This run uses the ASAP7 PDK with modified .lib files. The gates' delay, capacitance and power values were changed, so the results differ from those of the original ASAP7. The other PDK files (.lef, .gds, wire RC) are unchanged.

<file path="src/rtl/alu_operand_stage.sv">
// alu_operand_stage: forwarded ALU operand select feeding a 2-entry valid/ready skid buffer
module alu_operand_stage #(
  parameter int DATA_W   = 8,
  parameter int INSTR_W  = 16,
  parameter int REG_AW   = 3,
  parameter int OFFS_LSB = 8,
  parameter int OFFS_W   = 5,
  parameter int SHAMT_W  = 3
) (
  input  logic               clk,
  input  logic               rst,
  input  logic               in_valid,
  output logic               in_ready,
  input  logic [1:0]         alu_src,
  input  logic [INSTR_W-1:0] instr,
  input  logic [REG_AW-1:0]  rs1_addr,
  input  logic [REG_AW-1:0]  rs2_addr,
  input  logic [DATA_W-1:0]  read_data1,
  input  logic [DATA_W-1:0]  read_data2,
  input  logic [DATA_W-1:0]  read_data_accbuf,
  input  logic               fwd_valid,
  input  logic [REG_AW-1:0]  fwd_addr,
  input  logic [DATA_W-1:0]  fwd_data,
  output logic               out_valid,
  input  logic               out_ready,
  output logic [DATA_W-1:0]  alu_input1,
  output logic [DATA_W-1:0]  alu_input2,
  output logic [1:0]         out_src
);
  logic [1:0]        count;
  logic [DATA_W-1:0] r1, r2, new_a, new_b, skid_a, skid_b;
  logic [1:0]        skid_src;
  logic              accept, consume;
  assign in_ready = count != 2'd2;
  assign out_valid = count != 2'd0;
  assign accept = in_valid && in_ready;
  assign consume = out_valid && out_ready;
  always_comb begin
    r1 = (fwd_valid && fwd_addr == rs1_addr) ? fwd_data : read_data1;
    r2 = (fwd_valid && fwd_addr == rs2_addr) ? fwd_data : read_data2;
    new_a = alu_src == 2'b01 ? read_data_accbuf : alu_src == 2'b11 ? r2 : r1;
    new_b = alu_src == 2'b00 ? r2 :
            alu_src == 2'b01 ? DATA_W'(instr[SHAMT_W-1:0]) :
            alu_src == 2'b10 ? instr[INSTR_W-1 -: DATA_W] :
            DATA_W'($signed(instr[OFFS_LSB+OFFS_W-1:OFFS_LSB]));
  end
  // head refills from skid when full, otherwise from the new request when empty or draining
  always_ff @(posedge clk or posedge rst) begin
    if (rst) begin
      count      <= '0;
      alu_input1 <= '0;
      alu_input2 <= '0;
      out_src    <= '0;
      skid_a     <= '0;
      skid_b     <= '0;
      skid_src   <= '0;
    end else begin
      if (consume && count == 2'd2) begin
        alu_input1 <= skid_a;
        alu_input2 <= skid_b;
        out_src    <= skid_src;
      end else if (accept && (count == 2'd0 || consume)) begin
        alu_input1 <= new_a;
        alu_input2 <= new_b;
        out_src    <= alu_src;
      end
      if (accept && count == 2'd1 && !consume) begin
        skid_a   <= new_a;
        skid_b   <= new_b;
        skid_src <= alu_src;
      end
      count <= count + 2'(accept) - 2'(consume);
    end
  end
endmodule

</file>
<file path="config.mk">
export PLATFORM = asap7
export DESIGN_NAME = alu_operand_stage
export DESIGN_NICKNAME = d
export VERILOG_FILES = /design/src/rtl/alu_operand_stage.sv
export SDC_FILE = /design/constraint.sdc
export NUM_CORES = 1
export LEC_CHECK = 0
export ABC_AREA = 1
export BC_NLDM_LIB_FILES = /design/modified/asap7sc7p5t_AO_RVT_FF_nldm_211120.lib /design/modified/asap7sc7p5t_INVBUF_RVT_FF_nldm_220122.lib /design/modified/asap7sc7p5t_OA_RVT_FF_nldm_211120.lib /design/modified/asap7sc7p5t_SIMPLE_RVT_FF_nldm_211120.lib /design/modified/asap7sc7p5t_SEQ_RVT_FF_nldm_220123.lib
export BUFFER_PORTS_ARGS = -buffer_cell BUFx2_ASAP7_75t_R
export CAP_MARGIN = 5
export CORE_MARGIN = 1
export CORE_UTILIZATION = 58
export CORNER = BC
export DETAILED_ROUTE_END_ITERATION = 8
export HOLD_SLACK_MARGIN = 12.0
export PLACE_DENSITY_LB_ADDON = 0.2
export SLEW_MARGIN = 20
export SYNTH_ARGS = -nofsm -noshare
export SYNTH_HDL_FRONTEND = slang
export SYNTH_SLANG_ARGS = --single-unit
</file>
<file path="constraint.sdc">
# times in ps, capacitances in fF
create_clock -name clk -period 340 [get_ports clk]
set_input_delay 34 -clock clk [delete_from_list [all_inputs] [get_ports clk]]
set_output_delay 34 -clock clk [all_outputs]
set_load 0.5 [all_outputs]
</file>
<file path="asap7_excerpts/config.mk">
# Some lines of asap7/config.mk
# The design's config.mk overrides what is set with ?=.
export DONT_USE_CELLS          = *x1p*_ASAP7* *xp*_ASAP7*
export DONT_USE_CELLS          += SDF* ICG*
export PLACE_DENSITY ?= 0.60
export MIN_ROUTING_LAYER       ?= M2
export MIN_CLK_ROUTING_LAYER   ?= M4
export MAX_ROUTING_LAYER       ?= M7
</file>
<file path="asap7_excerpts/tech.lef">
# Some lines of asap7/lef/asap7_tech_1x_201209.lef
LAYER M1
  TYPE ROUTING ;
  DIRECTION VERTICAL ;
  PITCH 0.036 ;
  WIDTH 0.018 ;
END M1
LAYER M2
  TYPE ROUTING ;
  DIRECTION HORIZONTAL ;
  WIDTH 0.018 ;
  PITCH 0.045 0.036 ;
END M2
LAYER M3
  TYPE ROUTING ;
  DIRECTION VERTICAL ;
  PITCH 0.036 ;
  WIDTH 0.018 ;
END M3
LAYER M4
  TYPE ROUTING ;
  DIRECTION HORIZONTAL ;
  PITCH 0.048 ;
  WIDTH 0.024 ;
END M4
LAYER M5
  TYPE ROUTING ;
  DIRECTION VERTICAL ;
  PITCH 0.048 ;
  WIDTH 0.024 ;
END M5
LAYER M6
  TYPE ROUTING ;
  DIRECTION HORIZONTAL ;
  PITCH 0.064 ;
  WIDTH 0.032 ;
END M6
LAYER M7
  TYPE ROUTING ;
  DIRECTION VERTICAL ;
  PITCH 0.064 ;
  WIDTH 0.032 ;
  TYPE ROUTING ;
  DIRECTION VERTICAL ;
END M7
# Some lines of asap7/lef/asap7sc7p5t_28_R_1x_220121a.lef
SITE asap7sc7p5t
  CLASS CORE ;
  SIZE 0.054 BY 0.270 ;
END asap7sc7p5t
</file>
<file path="asap7_excerpts/setRC.tcl">
# Some lines of asap7/setRC.tcl
# kohm/um and fF/um, for estimates until the routed wires are extracted.
set_layer_rc -layer M2 -resistance 4.62311E-02 -capacitance 1.84542E-01
set_layer_rc -layer M3 -resistance 3.63251E-02 -capacitance 1.53955E-01
set_layer_rc -layer M4 -resistance 2.03083E-02 -capacitance 1.89434E-01
set_layer_rc -layer M5 -resistance 1.93005E-02 -capacitance 1.71593E-01
set_layer_rc -layer M6 -resistance 1.18619E-02 -capacitance 1.76146E-01
set_layer_rc -layer M7 -resistance 1.25311E-02 -capacitance 1.47030E-01
set_wire_rc -signal -resistance 3.23151E-02 -capacitance 1.73323E-01
set_wire_rc -clock -resistance 5.13971E-02 -capacitance 1.44549E-01
</file>
<file path="asap7_excerpts/modified/cells.lib">
/* modified .lib (not the original values) */
/* Excerpt of the modified library that the flow read. Cells: for some kinds of gate, the type with
   the most total area after synthesis of run 1. It also covers part of the worst setup path after
   layout of run 1. Some of that path's arcs have their delay table, with only the index points near
   the path's slews and loads. Of an arc's conditions, only those that set its delay on the path are
   kept. The other tables are samples, cut to their first index points. Units and nominal
   conditions, the same in each file, are given once. Everything else is left out. */
/* /design/modified/asap7sc7p5t_AO_RVT_FF_nldm_211120.lib (modified) */
library (asap7sc7p5t_AO_RVT_FF_nldm_211120) {
  delay_model : table_lookup;
  capacitive_load_unit (1,ff);
  leakage_power_unit : "1pW";
  time_unit : "1ps";
  voltage_unit : "1V";
  nom_voltage : 0.77;
  lu_table_template (delay_template_7x7_x1) {
    variable_1 : input_net_transition;
    variable_2 : total_output_net_capacitance;
  }
  cell (AO21x1_ASAP7_75t_R) {
    area : 0.08748;
    leakage_power () {
      value : 67.2524;
    }
    pin (Y) {
      direction : output;
      function : "(A1 * A2) + (B)";
      max_capacitance : 46.08;
      timing () {
        related_pin : "A2";
        timing_sense : positive_unate;
        timing_type : combinational;
        cell_rise (delay_template_7x7_x1) {
          index_1 ("40, 80, 160");
          index_2 ("0.72, 1.44");
          values ( \
            "20.8798, 23.4665", \
            "24.9668, 27.6013", \
            "30.0112, 32.8487" \
          );
        }
      }
    }
    pin (A1) {
      direction : input;
      capacitance : 0.651008;
    }
    pin (A2) {
      direction : input;
      capacitance : 0.665882;
    }
    pin (B) {
      direction : input;
      capacitance : 0.666186;
    }
  }
}
/* /design/modified/asap7sc7p5t_INVBUF_RVT_FF_nldm_220122.lib (modified) */
library (asap7sc7p5t_INVBUF_RVT_FF_nldm_211120) {
  lu_table_template (delay_template_7x7_x1) {
    variable_1 : input_net_transition;
    variable_2 : total_output_net_capacitance;
  }
  cell (BUFx2_ASAP7_75t_R) {
    area : 0.0729;
    leakage_power () {
      value : 97.416;
    }
    pin (Y) {
      direction : output;
      function : "A";
      max_capacitance : 92.16;
      timing () {
        related_pin : "A";
        timing_sense : positive_unate;
        timing_type : combinational;
        cell_rise (delay_template_7x7_x1) {
          index_1 ("5, 10, 20");
          index_2 ("1.44, 2.88");
          values ( \
            "13.8596, 16.3575", \
            "15.525, 18.0165", \
            "18.4763, 20.9522" \
          );
        }
      }
    }
    pin (A) {
      direction : input;
      capacitance : 0.652057;
    }
  }
  cell (INVx1_ASAP7_75t_R) {
    area : 0.04374;
    leakage_power () {
      value : 28.3761;
    }
    pin (Y) {
      direction : output;
      function : "!A";
      max_capacitance : 46.08;
    }
    pin (A) {
      direction : input;
      capacitance : 0.683716;
    }
  }
  cell (INVx2_ASAP7_75t_R) {
    area : 0.05832;
    pin (Y) {
      direction : output;
      function : "!A";
      max_capacitance : 92.16;
      timing () {
        related_pin : "A";
        timing_sense : negative_unate;
        timing_type : combinational;
        cell_rise (delay_template_7x7_x1) {
          index_1 ("80, 160, 320");
          index_2 ("11.52, 23.04");
          values ( \
            "47.8033, 69.5494", \
            "64.7996, 93.9767", \
            "88.0585, 127.92" \
          );
        }
      }
    }
    pin (A) {
      direction : input;
      capacitance : 1.32045;
    }
  }
}
/* /design/modified/asap7sc7p5t_OA_RVT_FF_nldm_211120.lib (modified) */
library (asap7sc7p5t_OA_RVT_FF_nldm_211120) {
  lu_table_template (delay_template_7x7_x1) {
    variable_1 : input_net_transition;
    variable_2 : total_output_net_capacitance;
  }
  power_lut_template (power_template_7x7_x1) {
    variable_1 : input_transition_time;
    variable_2 : total_output_net_capacitance;
  }
  cell (OA21x2_ASAP7_75t_R) {
    area : 0.10206;
    pin (Y) {
      direction : output;
      function : "(A1 * B) + (A2 * B)";
      max_capacitance : 92.16;
      timing () {
        related_pin : "B";
        timing_sense : positive_unate;
        timing_type : combinational;
        when : "(A1 * !A2)";
        cell_rise (delay_template_7x7_x1) {
          index_1 ("10, 20");
          index_2 ("1.44, 2.88");
          values ( \
            "12.854, 14.766", \
            "14.1987, 16.108" \
          );
        }
      }
    }
    pin (A1) {
      direction : input;
      capacitance : 0.871883;
    }
    pin (A2) {
      direction : input;
      capacitance : 0.914371;
    }
    pin (B) {
      direction : input;
      capacitance : 0.897213;
    }
  }
  cell (OAI21x1_ASAP7_75t_R) {
    area : 0.11664;
    leakage_power () {
      value : 132.783;
    }
    pin (Y) {
      direction : output;
      function : "(!A1 * !A2) + (!B)";
      max_capacitance : 46.08;
      internal_power () {
        related_pin : "B";
        when : "(!A1 * A2)";
        rise_power (power_template_7x7_x1) {
          index_1 ("5, 10, 20");
          index_2 ("0.72, 1.44");
          values ( \
            "0.354181, 0.36103", \
            "0.345977, 0.350109", \
            "0.346075, 0.349211" \
          );
        }
      }
    }
    pin (A1) {
      direction : input;
      capacitance : 1.74729;
    }
    pin (A2) {
      direction : input;
      capacitance : 1.52128;
    }
    pin (B) {
      direction : input;
      capacitance : 1.94423;
    }
  }
}
/* /design/modified/asap7sc7p5t_SIMPLE_RVT_FF_nldm_211120.lib (modified) */
library (asap7sc7p5t_SIMPLE_RVT_FF_nldm_250407) {
  lu_table_template (delay_template_7x7) {
    variable_1 : input_net_transition;
    variable_2 : total_output_net_capacitance;
  }
  power_lut_template (power_template_7x7) {
    variable_1 : input_transition_time;
    variable_2 : total_output_net_capacitance;
  }
  cell (AND3x1_ASAP7_75t_R) {
    area : 0.08748;
    cell_leakage_power : 92.8545;
    leakage_power () {
      value : 92.8545;
    }
    pin (Y) {
      direction : output;
      function : "(A * B * C)";
      max_capacitance : 46.08;
      timing () {
        related_pin : "A";
        timing_sense : positive_unate;
        timing_type : combinational;
        cell_rise (delay_template_7x7) {
          index_1 ("5, 10");
          index_2 ("0.72, 1.44");
          values ( \
            "14.2706, 16.59", \
            "15.4083, 17.7147" \
          );
        }
      }
    }
    pin (A) {
      direction : input;
      capacitance : 0.810119;
    }
    pin (B) {
      direction : input;
      capacitance : 0.759434;
    }
    pin (C) {
      direction : input;
      capacitance : 0.800317;
    }
  }
  cell (NAND2x1_ASAP7_75t_R) {
    area : 0.08748;
    cell_leakage_power : 86.1669;
    leakage_power () {
      value : 86.1669;
    }
    pin (Y) {
      direction : output;
      function : "(!A) + (!B)";
      max_capacitance : 46.08;
    }
    pin (A) {
      direction : input;
      capacitance : 1.31636;
    }
    pin (B) {
      direction : input;
      capacitance : 1.31827;
    }
  }
  cell (NAND2x2_ASAP7_75t_R) {
    area : 0.1458;
    pin (Y) {
      direction : output;
      function : "(!A) + (!B)";
      max_capacitance : 92.16;
      timing () {
        related_pin : "B";
        timing_sense : negative_unate;
        timing_type : combinational;
        cell_rise (delay_template_7x7) {
          index_1 ("10, 20");
          index_2 ("2.88, 5.76");
          values ( \
            "8.03352, 11.2412", \
            "10.3718, 13.9344" \
          );
        }
      }
    }
    pin (A) {
      direction : input;
      capacitance : 2.56089;
    }
    pin (B) {
      direction : input;
      capacitance : 2.71055;
    }
  }
  cell (NOR2x1_ASAP7_75t_R) {
    area : 0.08748;
    cell_leakage_power : 51.8364;
    leakage_power () {
      value : 51.8364;
    }
    pin (Y) {
      direction : output;
      function : "(!A * !B)";
      max_capacitance : 46.08;
      internal_power () {
        related_pin : "B";
        rise_power (power_template_7x7) {
          index_1 ("5, 10, 20");
          index_2 ("0.72, 1.44, 2.88");
          values ( \
            "0.629399, 0.643945, 0.655643", \
            "0.613227, 0.62529, 0.641186", \
            "0.61037, 0.61649, 0.626628" \
          );
        }
      }
    }
    pin (A) {
      direction : input;
      capacitance : 1.10033;
    }
    pin (B) {
      direction : input;
      capacitance : 1.11523;
    }
  }
  cell (NOR2x2_ASAP7_75t_R) {
    area : 0.1458;
    pin (Y) {
      direction : output;
      function : "(!A * !B)";
      max_capacitance : 92.16;
      timing () {
        related_pin : "B";
        timing_sense : negative_unate;
        timing_type : combinational;
        cell_fall (delay_template_7x7) {
          index_1 ("20, 40");
          index_2 ("23.04, 46.08, 92.16");
          values ( \
            "32.9442, 57.3848, 106.181", \
            "38.7807, 63.2732, 112.053" \
          );
        }
      }
    }
    pin (A) {
      direction : input;
      capacitance : 2.12939;
    }
    pin (B) {
      direction : input;
      capacitance : 2.24885;
    }
  }
  cell (OR2x2_ASAP7_75t_R) {
    area : 0.08748;
    cell_leakage_power : 113.207;
    leakage_power () {
      value : 113.207;
    }
    pin (Y) {
      direction : output;
      function : "(A) + (B)";
      max_capacitance : 92.16;
      timing () {
        related_pin : "A";
        timing_sense : positive_unate;
        timing_type : combinational;
        cell_rise (delay_template_7x7) {
          index_1 ("5, 10, 20");
          index_2 ("1.44, 2.88");
          values ( \
            "9.14157, 10.649", \
            "10.1404, 11.6439", \
            "12.023, 13.5264" \
          );
        }
      }
    }
    pin (A) {
      direction : input;
      capacitance : 0.763578;
    }
    pin (B) {
      direction : input;
      capacitance : 0.760816;
    }
  }
  cell (TIEHIx1_ASAP7_75t_R) {
    area : 0.04374;
    cell_leakage_power : 0.977276;
    leakage_power () {
      value : 0.977276;
    }
    pin (H) {
      direction : output;
      function : "1";
    }
  }
  cell (XNOR2x2_ASAP7_75t_R) {
    area : 0.16038;
    cell_leakage_power : 242.353;
    leakage_power () {
      value : 242.353;
    }
    pin (Y) {
      direction : output;
      function : "(A * B) + (!A * !B)";
      max_capacitance : 92.16;
      timing () {
        related_pin : "A";
        timing_sense : non_unate;
        timing_type : combinational;
        cell_rise (delay_template_7x7) {
          index_1 ("5, 10, 20");
          index_2 ("1.44, 2.88, 5.76");
          values ( \
            "21.5647, 23.9228, 28.1564", \
            "22.7663, 25.13, 29.3594", \
            "24.8694, 27.2301, 31.4704" \
          );
        }
      }
    }
    pin (A) {
      direction : input;
      capacitance : 1.29869;
    }
    pin (B) {
      direction : input;
      capacitance : 1.21721;
    }
  }
}
/* /design/modified/asap7sc7p5t_SEQ_RVT_FF_nldm_220123.lib (modified) */
library (asap7sc7p5t_SEQ_RVT_FF_nldm_220123) {
  lu_table_template (delay_template_7x7) {
    variable_1 : input_net_transition;
    variable_2 : total_output_net_capacitance;
  }
  power_lut_template (passive_power_template_7x1) {
    variable_1 : input_transition_time;
  }
  cell (DFFASRHQNx1_ASAP7_75t_R) {
    area : 0.37908;
    leakage_power () {
      value : 154.444;
    }
    pin (QN) {
      direction : output;
      function : "IQN";
      max_capacitance : 46.08;
      timing () {
        related_pin : "CLK";
        timing_sense : non_unate;
        timing_type : rising_edge;
        cell_rise (delay_template_7x7) {
          index_1 ("20, 40");
          index_2 ("1.44, 2.88, 5.76");
          values ( \
            "33.0848, 37.4004, 44.5629", \
            "35.9906, 40.3074, 47.4693" \
          );
        }
      }
    }
    pin (CLK) {
      direction : input;
      capacitance : 0.699381;
      internal_power () {
        when : "(!D * !RESETN * !SETN * !QN)";
        rise_power (passive_power_template_7x1) {
          index_1 ("5, 10, 20");
          values ( \
            "0.237495, 0.234059, 0.23073" \
          );
        }
      }
    }
    pin (D) {
      direction : input;
      capacitance : 0.866566;
    }
    pin (RESETN) {
      direction : input;
      capacitance : 1.11604;
    }
    pin (SETN) {
      direction : input;
      capacitance : 1.6186;
    }
    ff (IQN,IQNN) {
      clear : "!SETN";
      clocked_on : "CLK";
      next_state : "!D";
      preset : "!RESETN";
    }
  }
}
</file>
Results with the modified .lib:
# Word level (Yosys, flattened, before mapping)
# Cells that the tools add are included.
# Widths: inputs -> output; s select.
[word_totals]
reg_bits = 38
input_bits = 64
[classes]
n_mux = 13
n_reduce_logical = 14
eq_ne = 8
addsub = 2
[ops]
columns = ["op", "count"]
rows = [
  ["$mux 8", 11],
  ["$logic_and 1x1->1", 8],
  ["$eq 2x2->1 const B", 3],
  ["$eq 3x3->1", 2],
  ["$eq 2x1->1 const B", 2],
  ["$logic_not 2->1", 2],
  ["$mux 2", 2],
  ["$reduce_bool 2->1", 2],
  ["$add 2x1->2", 1],
  ["$ne 2x2->1 const B", 1],
  ["$sub 2x1->2", 1],
  ["$logic_not 1->1", 1],
  ["$logic_or 1x1->1", 1],
]

# Longest topological paths before layout
# Gate-level depths: netlist of run 1.
[depth]
word_depth = 7
ltp_mapped = 10

# Least setup slack after synthesis of run 1
# No wires, ideal clock.
[synth_path]
path_type = "reg2reg"
from = "register count[1]"
to = "register alu_input1[6]"
t_arrival_ps = 158.8
stages_incl_launch_ff = 9
slack_ps = 170.2
path_cell_list = "DFFASRHQNx1 -> INVx3 -> NAND2x2 -> AND2x4 -> NOR2x2 -> INVx5 -> BUFx6f -> AO21x1 -> OAI21x1"
[synth_rtl]
columns = ["item", "line_no", "rtl"]
rows = [
  ["from (decl)", "30", "logic [1:0] count;"],
  ["from (signal assigned)", "72", "count <= count + 2'(accept) - 2'(consume);"],
  ["$ne 2x2->1", "34", "assign in_ready = count != 2'd2;"],
  ["via in_ready", "13", "output logic in_ready,"],
  ["$logic_and 1x1->1", "36", "assign accept = in_valid && in_ready;"],
  ["$logic_and 1x1->1", "62", "end else if (accept && (count == 2'd0 || consume)) begin"],
  ["$reduce_bool 2->1 (no line)", "n/a", ""],
  ["to (signal assigned)", "59", "alu_input1 <= skid_a;"],
  ["to (signal assigned)", "63", "alu_input1 <= new_a;"],
  ["to (decl)", "26", "output logic [DATA_W-1:0] alu_input1,"],
]
# The timed path passes the listed nets, and every way through them passes these cells.
# A chain may end at the register's enable or synchronous reset.

# Worst setup path after layout of run 1
[layout_path]
from = "register count[1]"
to = "register alu_input2[3]"
[layout_between]
elab_chain_len = 5
[layout_lines]
columns = ["item", "line_no", "rtl"]
rows = [
  ["$reduce_bool 2->1", "35", "assign out_valid = count != 2'd0;"],
  ["$logic_and 1x1->1", "37", "assign consume = out_valid && out_ready;"],
  ["$logic_or 1x1->1", "62", ""],
  ["$logic_and 1x1->1", "62", ""],
  ["$reduce_bool 2->1 (no line)", "n/a", ""],
  ["to (signal assigned)", "60", "alu_input2 <= skid_b;"],
  ["to (signal assigned)", "64", "alu_input2 <= new_b;"],
  ["to (decl)", "27", "output logic [DATA_W-1:0] alu_input2,"],
]
# Parallel ways exist; a longest one is shown, timed or not.

# Use of the excerpt's cells after synthesis of run 1
[synth_cells_by_type]
columns = ["cell_type", "count", "area_um2"]
rows = [
  ["DFFASRHQNx1", 38, 14.405],
  ["OAI21x1", 39, 4.549],
  ["NOR2x1", 43, 3.762],
  ["NAND2x1", 33, 2.887],
  ["AO21x1", 26, 2.274],
  ["INVx1", 36, 1.575],
  ["OA21x2", 13, 1.327],
  ["OR2x2", 8, 0.700],
  ["NOR2x2", 4, 0.583],
  ["AND3x1", 6, 0.525],
  ["BUFx2", 7, 0.510],
  ["XNOR2x2", 3, 0.481],
  ["NAND2x2", 2, 0.292],
  ["INVx2", 4, 0.233],
  ["TIEHIx1", 1, 0.044],
  ["types not in the excerpt (13)", 38, 4.768],
  ["total", 301, 38.914],
]

# Worst setup path after layout of run 1, arc by arc
# With extracted wires. A load is pins plus wire; the timer also models wire resistance, so a delay can differ from the table's value at that load.
[layout_path_start]
path_type = "reg2reg"
launch_clock_arrival_ps = 46.0
[layout_arcs]
columns = ["cell_type", "pins", "edge_in_out", "wire_delay_in_ps", "input_transition_ps", "load_cap_fF", "cell_delay_ps", "out_arrival_ps"]
rows = [
  ["DFFASRHQNx1", "CLK -> QN", "rise -> rise", 0.0, 36.0, 5.08, 44.8, 90.8],
  ["INVx3", "A -> Y", "rise -> fall", 0.6, 31.0, 4.10, 12.8, 104.3],
  ["NAND2x2", "B -> Y", "fall -> rise", 0.3, 16.8, 4.63, 11.4, 115.9],
  ["NOR2x2", "B -> Y", "rise -> fall", 0.6, 20.3, 30.25, 36.0, 152.6],
  ["INVx2", "A -> Y", "fall -> rise", 8.5, 84.8, 15.58, 54.2, 215.2],
  ["AO21x1", "A2 -> Y", "rise -> rise", 4.0, 80.9, 1.24, 26.9, 246.1],
  ["OA21x2", "B -> Y", "rise -> rise", 0.2, 13.5, 1.07, 12.8, 259.1],
]
[layout_capture]
t_arrival_ps = 259.2
required_time_ps = 376.9
slack_ps = 117.7

Results with the modified .lib:
==> flow_summary_export.csv, run 1 <==
group,metric,value,unit
status,status,"finished clean",
timing,whs,13.65,ps
logic_synthesis,synth_warnings,1,
logic_synthesis,yosysTopAreaCell,"DFFASRHQNx1",
timing,rsz0062_at_grt,"false",
routing,first_iter_violations,61,
worst_setup_path,path_class,"flip-flop to flip-flop",
floorplan,pin_count,84,
clock_tree,cts-htree-levels,2,
timing,fmax,4.499,GHz
cells_and_area,fillers,366,
floorplan,dieArea,103.9,um^2
logic_synthesis,syn-cell-area,38.91,um^2
logic_synthesis,synth_cell_types,28,
routing,antenna_left,0,
cells_and_area,antenna_cells,0,
global_routing,grt_overflow,0,
logic_synthesis,synth_top_area_share,37.02,%
worst_setup_path,path_max_fanout,27,
place,place.gp.congestion,0.5326,
job,max_cap_viol_count,0,
clock_tree,cts_made_buffers,5,
logic_synthesis,ys.flop_type,"DFFASRHQNx1",
routing,wl_m4,90,um
power,leakagePower,25.28,nW
floorplan,die-height,10.19,um
timing,setup_violations,0,
cells_and_area,instances_no_fill,475,
cells_and_area,drive_gt1_share,31.81,%
place,dpl_cell_area,47.09,um^2
timing,hold_viol,0,
routing,drtPass1Iterations,2,
routing,wl_m3,367,um
logic_synthesis,synth-seq-cells,38,
timing,max_slew_margin,37.85,%
cells_and_area,syn_to_final_growth,22.74,%
global_routing,grt_pass1_wl,1262,um
worst_setup_path,start_kind,"flip-flop",
place,dp_cells,466,
clock_tree,clk_pin_slew_worst_paths,36,ps
routing,dr.max_layer_used,"M5",
logic_synthesis,synth_area_per_cell,0.1293,um^2
power,p_per_area,16070,nW/um^2
worst_setup_path,path_cells,"INVx3, NAND2x2, NOR2x2, INVx2, AO21x1, OA21x2",
min_path,holdCritPathClass,"input port to flip-flop",
power,total_power,0.7676,mW
clock_tree,cts.sinks,38,
timing,fin_crit,222.3,ps
place,dpl.hpwl,615.7,um
place,portBuffers,78,
logic_synthesis,synth_common_cells,"NOR2x1 (43), OAI21x1 (39), DFFASRHQNx1 (38)",
global_routing,grt_pass1_vias,2900,
timing,setup_tns,0,ps
logic_synthesis,syn_inst,301,
worst_setup_path,cp-end-kind,"flip-flop",
cells_and_area,final_area,47.76,um^2
global_routing,grt_max_degree,39,
routing,num_vias,2955,
routing,m2_length,253,um
worst_setup_path,arrival,259,ps
logic_synthesis,synthTopCellsByArea,"DFFASRHQNx1 (37%), OAI21x1 (12%), NOR2x1 (9.7%)",
worst_setup_path,critPathSlowestCell,"INVx2",
worst_setup_path,slowest_delay,54,ps
timing,slew_violations,0,
logic_synthesis,yosysSeqAreaShare,37.02,%
routing,wl_per_cell,1.594,um
floorplan,chipWidth,10.19,um
clock_tree,clockRootBuffer,"BUFx2",
clock_tree,cts_setup_buffers,0,
floorplan,placementRows,30,
routing,drc_errors,0,
global_routing,grt_util_all_layers,9.629,%
clock_tree,cts_tree,"built",
timing,tightest_slew,198.9,ps
power,peakVddDrop,3625,uV
floorplan,core,66.05,um^2
clock_tree,clk_path_buf_depth,2,
logic_synthesis,yosysMostFrequentCell,"NOR2x1",
floorplan,initial_core_util,58.92,%
worst_setup_path,required,377,ps
timing,fin_skew,4.875,ps
cells_and_area,nets,478,
timing,period_share,65.37,%
logic_synthesis,ys_async_sr_fraction,100.0,%
routing,wirelength,757,um
clock_tree,clk_latency,46,ps
routing,drt-vias-per-instance,6.221,
power by group:
part,switching [mW],total (mW),internal [mW]
Combinational,0.244,0.407,0.164
Clock,0.0734,0.0928,0.0194
Sequential,0.0645,0.268,0.203
final cells by class:
class / count / area (um^2) / share of cell area, %
clock buffers: 5 / 0.3645 / 0.7631
multi-input cells: 209 / 21.51 / 45.02
repair buffers: 80 / 5.847 / 12.24
well taps: 60 / 1.750 / 3.663
flip-flops and latches: 38 / 14.41 / 30.16
clock inverters: 3 / 0.2333 / 0.4884
tie cells: 38 / 1.662 / 3.480
inverters: 42 / 1.997 / 4.182
layer usage:
| metal | vias up | GRT usage [%] |
|---|---|---|
| M2 | 1559 | 19.60 |
| M7 | - | 0 |
| M5 | 0 | 3.736 |
| M1 | 1163 | - |
| M6 | 0 | 0 |
| M3 | 186 | 19.01 |
| M4 | 47 | 5.040 |
cells by family (layout without fill, tap and decap cells):
| logic type | after synthesis | after routing | share of synthesized area, % |
|---|---|---|---|
| AND/OR/NAND/NOR | 106 | 106 | 25.44 |
| AO/OA/AOI/OAI | 100 | 100 | 28.59 |
| buffers and inverters | 53 | 130 | 7.606 |
| flip-flops | 38 | 38 | 37.02 |
| XOR/XNOR | 3 | 3 | 1.236 |
| other | 1 | 38 | 0.1124 |
state kept, by name, summed over array words and instances (netlist names):
signal      count
alu_input1      8
alu_input2      8
skid_a          8
skid_b          8
count           2
out_src         2
skid_src        2
layout by cell type (no fill, tap or decap), drive strengths merged:
master / count
AND2: 5
AND3: 6
AO21: 26
AOI21: 6
AOI22: 3
BUF: 85
DFFASRHQN: 38
INV: 45
NAND2: 35
NAND3: 1
NOR2: 47
NOR3: 2
OA21: 13
OA211: 2
OAI21: 39
OAI22: 11
OR2: 8
OR3: 2
TIEHI: 38
XNOR2: 3
worst max-delay path: cells and delay by family, from the launching register on:
kind | cells | cell delay (ps)
AOI/OAI and AO/OA | 2 | 40
and+or+nand+nor | 2 | 47
DFF | 1 | 45
buffers and inverters | 2 | 67
worst paths after layout:
kind | cells after the start | startpoint | endpoint | slack, ps
setup / recovery | 6 | count[1] | alu_input2[3] | 118
hold / removal | 3 | out_ready | count[1] | 14
setup reg to reg | 6 | count[1] | alu_input2[3] | 118
hold reg to reg | 1 | skid_a[6] | skid_a[6] | 30
max in group asynchronous | 2 | rst | alu_input2[0] | 265
min in group asynchronous | 2 | rst | skid_a[0] | 35
stage by stage:
stage | setup WS (ps) | utilization [%]
floorplan | 170.2 | -
detailed placement | 109.4 | 71.30
finish | 117.7 | 72.32
global route | 111.1 | 72.32
CTS | 123.2 | 72.21
global placement | 110.6 | 71.30
timing repair:
action | 4_1_cts | 5_1_grt
resized for setup | 0 | 0
hold buffers | 0 | 1
hold endpoints to repair | 0 | 1
No activity file was read; power rests on OpenSTA's default activity.
==> inputs of run 2 (changes only) <==
- CORE_UTILIZATION: 58 -> 49
- clock period: 340 -> 200 ps (I/O delays scaled with it)
Results with the modified .lib:
==> run 2 against run 1 <==
Compared with the run above:
- flip-flop and latch count unchanged
- critical path depth up 1
- clock skew down 0.056 ps
- combinational power up 77%
- non-clock buffer count up 39
- final cell count up 8.8%
- sequential share of layout area down 2.0 points
- worst setup slack worse by 100 ps
- clock power up 92%
==> flow_summary_export.csv, run 2 (same netlist as run 1, synthesis figures left out) <==
group,metric,value,unit
cells_and_area,drive_gt1_share,37.53,%
global_routing,grt_max_degree,24,
min_path,holdCritPathClass,"input port to flip-flop",
clock_tree,clk_latency,47,ps
routing,dr.max_layer_used,"M5",
clock_tree,clockRootBuffer,"BUFx2",
power,p_per_area,26440,nW/um^2
timing,tightest_slew,87.69,ps
global_routing,grt_pass1_vias,3175,
place,place.gp.congestion,0.5503,
floorplan,placementRows,32,
routing,antenna_left,0,
timing,fmax,5.469,GHz
worst_setup_path,cp-end-kind,"flip-flop",
status,status,"finished clean",
routing,wl_m3,401,um
worst_setup_path,r2r_cells,7,
cells_and_area,nets,517,
job,max_cap_viol_count,0,
floorplan,chipWidth,10.91,um
floorplan,pin_count,84,
timing,setup_violations,0,
routing,drtPass1Iterations,3,
cells_and_area,utilization,66.79,%
floorplan,die-height,10.91,um
timing,hold_viol,0,
routing,wl_m4,93,um
clock_tree,cts.sinks,38,
timing,fin_ws,17.14,ps
global_routing,grt_overflow,0,
power,leakagePower,27.90,nW
power,total_power,1.351,mW
cells_and_area,instances_no_fill,517,
power,peakVddDrop,5671,uV
min_path,min_path_cells,6,
timing,fin_crit,182.9,ps
place,dp_cells,478,
routing,m2_length,302,um
timing,fin_skew,4.819,ps
timing,period_share,91.43,%
clock_tree,cts-hold-fix-buffers,31,
cells_and_area,final_common_cell,"BUFx2",
clock_tree,cts-htree-levels,2,
place,pre_cts_ws,25.16,ps
worst_setup_path,start_kind,"flip-flop",
routing,wl_per_cell,1.632,um
cells_and_area,antenna_cells,0,
cells_and_area,final_area,51.10,um^2
routing,wirelength,844,um
worst_setup_path,path_max_fanout,18,
floorplan,initial_core_util,50.86,%
timing,slew_violations,0,
place,portBuffers,78,
timing,max_slew_margin,72.60,%
routing,drc_errors,0,
clock_tree,clk_path_buf_depth,2,
floorplan,core,76.52,um^2
worst_setup_path,required,236,ps
cells_and_area,mostFrequentLayoutCells,"BUFx2 (115), NOR2x1 (43), OAI21x1 (39), DFFASRHQNx1 (38), TIEHIx1 (38)",
timing,whs,12.55,ps
timing,setup_tns,0,ps
global_routing,grt_pass1_wl,1406,um
global_routing,grt_util_all_layers,8.985,%
place,dpl_cell_area,48.03,um^2
clock_tree,cts_made_buffers,5,
routing,first_iter_violations,43,
floorplan,dieArea,119.1,um^2
worst_setup_path,arrival,218,ps
cells_and_area,syn_to_final_growth,31.32,%
place,dpl.hpwl,668.7,um
clock_tree,cts_tree,"built",
clock_tree,clk_pin_slew_worst_paths,36,ps
timing,rsz0062_at_grt,"false",
clock_tree,cts_resized,0,
routing,num_vias,3120,
worst_setup_path,path_class,"flip-flop to flip-flop",
routing,drt-vias-per-instance,6.035,
clock_tree,cts_setup_buffers,0,
[run 2: power breakdown]
| group | leakage, nW | switching (mW) | internal [mW] |
|---|---|---|---|
| clock network | 0.637 | 0.123 | 0.0557 |
| registers | 3.55 | 0.108 | 0.345 |
| logic | 23.7 | 0.426 | 0.294 |
[run 2: area by class of cell]
type / count / area, um^2
clock buffer: 6 / 0.6853
clock inverter: 1 / 0.05832
fill: 451 / 25.41
inverter: 42 / 1.997
multi-input combinational: 209 / 21.51
sequential: 38 / 14.41
tap: 64 / 1.866
tie: 38 / 1.662
timing repair buffer: 119 / 8.923
[run 2: worst paths after layout]
| kind | start | endpoint | slack (ps) |
|---|---|---|---|
| setup / recovery | count[1] | alu_input2[1] | 17 |
| setup reg to reg | count[1] | alu_input2[1] | 17 |
| hold reg to reg | skid_a[0] | skid_a[0] | 31 |
| max in group asynchronous | rst | skid_a[7] | 113 |
| min in group asynchronous | rst | alu_input2[6] | 20 |
| hold / removal | read_data2[1] | alu_input2[1] | 13 |
[run 2: worst max-delay path: stages, from the launching register on]
cell	delay, ps
DFFASRHQNx1	45
INVx3	14
NAND2x2	9
AND2x4	16
NOR2x2	20
INVx5	24
AO21x1	28
OAI22x1	9
[run 2: per-layer routing]
metal  vias up  global-route usage [%]
M1        1240                       -
M2        1636                   18.96
M3         193                   17.43
M4          51                   4.112
M5           0                   3.576
M6           0                       0
M7           -                       0
==> inputs of run 3 (changes only) <==
- CORE_UTILIZATION: 49 -> 58
- clock period: 200 -> 230 ps (I/O delays scaled with it)
Results with the modified .lib:
==> run 3 against run 2 <==
Compared with the run above:
- combinational power shrank 14%
- register-to-register slack better by 13 ps
- critical endpoint is now alu_input1[3]
- critical path type unchanged
- largest power group unchanged
- die area down 13%
- flip-flop and latch count unchanged
- core utilization is 9.2 points higher
- final area shrank 1.9%
- final cell count fell by 2.1%
- critical path depth is 1 higher
- worst hold slack worse by 0.49 ps
- total power shrank 15%
- wire length decreased by 2.7%
- highest routed layer unchanged
- count of clock-buffer cells in the layout fell by 1
==> flow_summary_export.csv, run 3 (same netlist as run 1, synthesis figures left out) <==
group,metric,value,unit
routing,wl_per_cell,1.623,um
worst_setup_path,arrival,236,ps
worst_setup_path,path_class,"flip-flop to flip-flop",
min_path,hold_path.startpoint,"in_valid",
worst_setup_path,start_kind,"flip-flop",
job,max_cap_viol_count,0,
clock_tree,cts-htree-levels,2,
cells_and_area,antenna_cells,0,
cells_and_area,nets,509,
floorplan,dieArea,103.9,um^2
routing,first_iter_violations,47,
routing,drc_errors,0,
clock_tree,cts_resized,0,
cells_and_area,syn_to_final_growth,28.89,%
global_routing,grt_overflow,0,
timing,setup_violations,0,
global_routing,grt_pass1_vias,3119,
routing,num_vias,3110,
clock_tree,cts_made_buffers,5,
floorplan,chipWidth,10.19,um
floorplan,pin_count,84,
timing,tightest_slew,116.2,ps
power,p_per_area,23000,nW/um^2
timing,fmax,4.993,GHz
floorplan,initial_core_util,58.92,%
place,dpl.hpwl,663.5,um
place,place.gp.congestion,0.5505,
clock_tree,cts-hold-fix-buffers,27,
worst_setup_path,r2r_cells,8,
routing,drt-vias-per-instance,6.146,
floorplan,placementRows,30,
floorplan,core,66.05,um^2
timing,slew_violations,0,
power,peakVddDrop,5687,uV
worst_setup_path,rr_startpoint,"count[1]",
timing,whs,12.06,ps
routing,wirelength,821,um
worst_setup_path,crit_path_start,"count[1]",
timing,max_slew_margin,63.69,%
global_routing,grt_pass1_wl,1370,um
worst_setup_path,cp-end-kind,"flip-flop",
global_routing,grt_max_degree,23,
place,portBuffers,78,
worst_setup_path,required,265,ps
timing,fin_skew,6.602,ps
clock_tree,cts_setup_buffers,0,
cells_and_area,mostFrequentLayoutCells,"BUFx2 (110), NOR2x1 (43), OAI21x1 (39), DFFASRHQNx1 (38), TIEHIx1 (38)",
cells_and_area,final_common_cell,"BUFx2",
clock_tree,clk_path_buf_depth,2,
clock_tree,clk_pin_slew_worst_paths,40,ps
timing,hold_viol,0,
cells_and_area,drive_gt1_share,36.55,%
min_path,holdCritPathClass,"input port to flip-flop",
routing,drtPass1Iterations,3,
worst_setup_path,path_max_fanout,18,
global_routing,grt_util_all_layers,10.50,%
power,leakagePower,27.06,nW
routing,antenna_left,0,
timing,period_share,87.08,%
clock_tree,cts.sinks,38,
floorplan,die-height,10.19,um
clock_tree,clockRootBuffer,"BUFx2",
clock_tree,cts_tree,"built",
status,status,"finished clean",
clock_tree,clk_latency,49,ps
timing,fin_crit,200.3,ps
timing,setup_tns,0,ps
min_path,min_path_cells,4,
timing,rsz0062_at_grt,"false",
-- run 3: changes by cell type in the layout (fill, tap and decap cells not counted) --
cell,change
BUFx3,-2
BUFx2,-5
BUFx16f,-1
INVx3,+1
INVx5,+1
BUFx6f,-1
-- run 3: layer usage --
layer | up-vias | routed length [um] | track usage [%]
M1 | 1225 | - | -
M2 | 1646 | 265 | 20.84
M3 | 193 | 409 | 21.18
M4 | 46 | 100 | 5.524
M5 | 0 | 46 | 4.072
M6 | 0 | 0 | 0
M7 | - | 0 | 0
-- run 3: cell type report --
cell class                      instances  area, um^2
Clock inverter                          3      0.2333
Timing Repair Buffer                  111       8.238
Clock buffer                            5      0.3645
Sequential cell                        38       14.41
Tap cell                               60       1.750
Multi-Input combinational cell        209       21.51
Inverter                               42       1.997
Tie cell                               38       1.662
Fill cell                             387       15.89
-- run 3: final timing paths --
| kind | endpoint | slack [ps] |
|---|---|---|
| worst max-delay path | alu_input1[3] | 30 |
| worst min-delay path | count[0] | 12 |
| worst max register to register | alu_input1[3] | 30 |
| worst min register to register | alu_input2[7] | 31 |
| max in group asynchronous | skid_b[0] | 150 |
| min in group asynchronous | alu_input1[0] | 17 |
-- run 3: worst max-delay path, stage by stage (launching register included) --
cell,delay [ps]
DFFASRHQNx1,46
INVx3,15
NAND2x2,10
AND2x4,16
NOR2x2,27
INVx5,27
AOI21x1,23
OAI21x1,10
NAND2x1,7
-- run 3: power breakdown --
part,switching [mW],leakage [nW],internal (mW)
Combinational,0.366,23.1,0.250
Clock,0.112,0.385,0.0288
Sequential,0.0968,3.55,0.300
Total,0.575,27.1,0.579
-- run 3: stage by stage --
stage	area (um^2)	power, mW	worst slack, ps	utilization (%)	cells
final	50.16	1.154	29.71	75.94	506
after CTS	50.16	1.156	32.53	75.94	506
after global routing	50.16	1.200	22.33	75.94	506
after detailed placement	47.59	1.009	39.80	72.05	471
after floorplan	40.53	0.8841	60.17	-	338
after global placement	47.59	0.9983	41.18	72.05	471
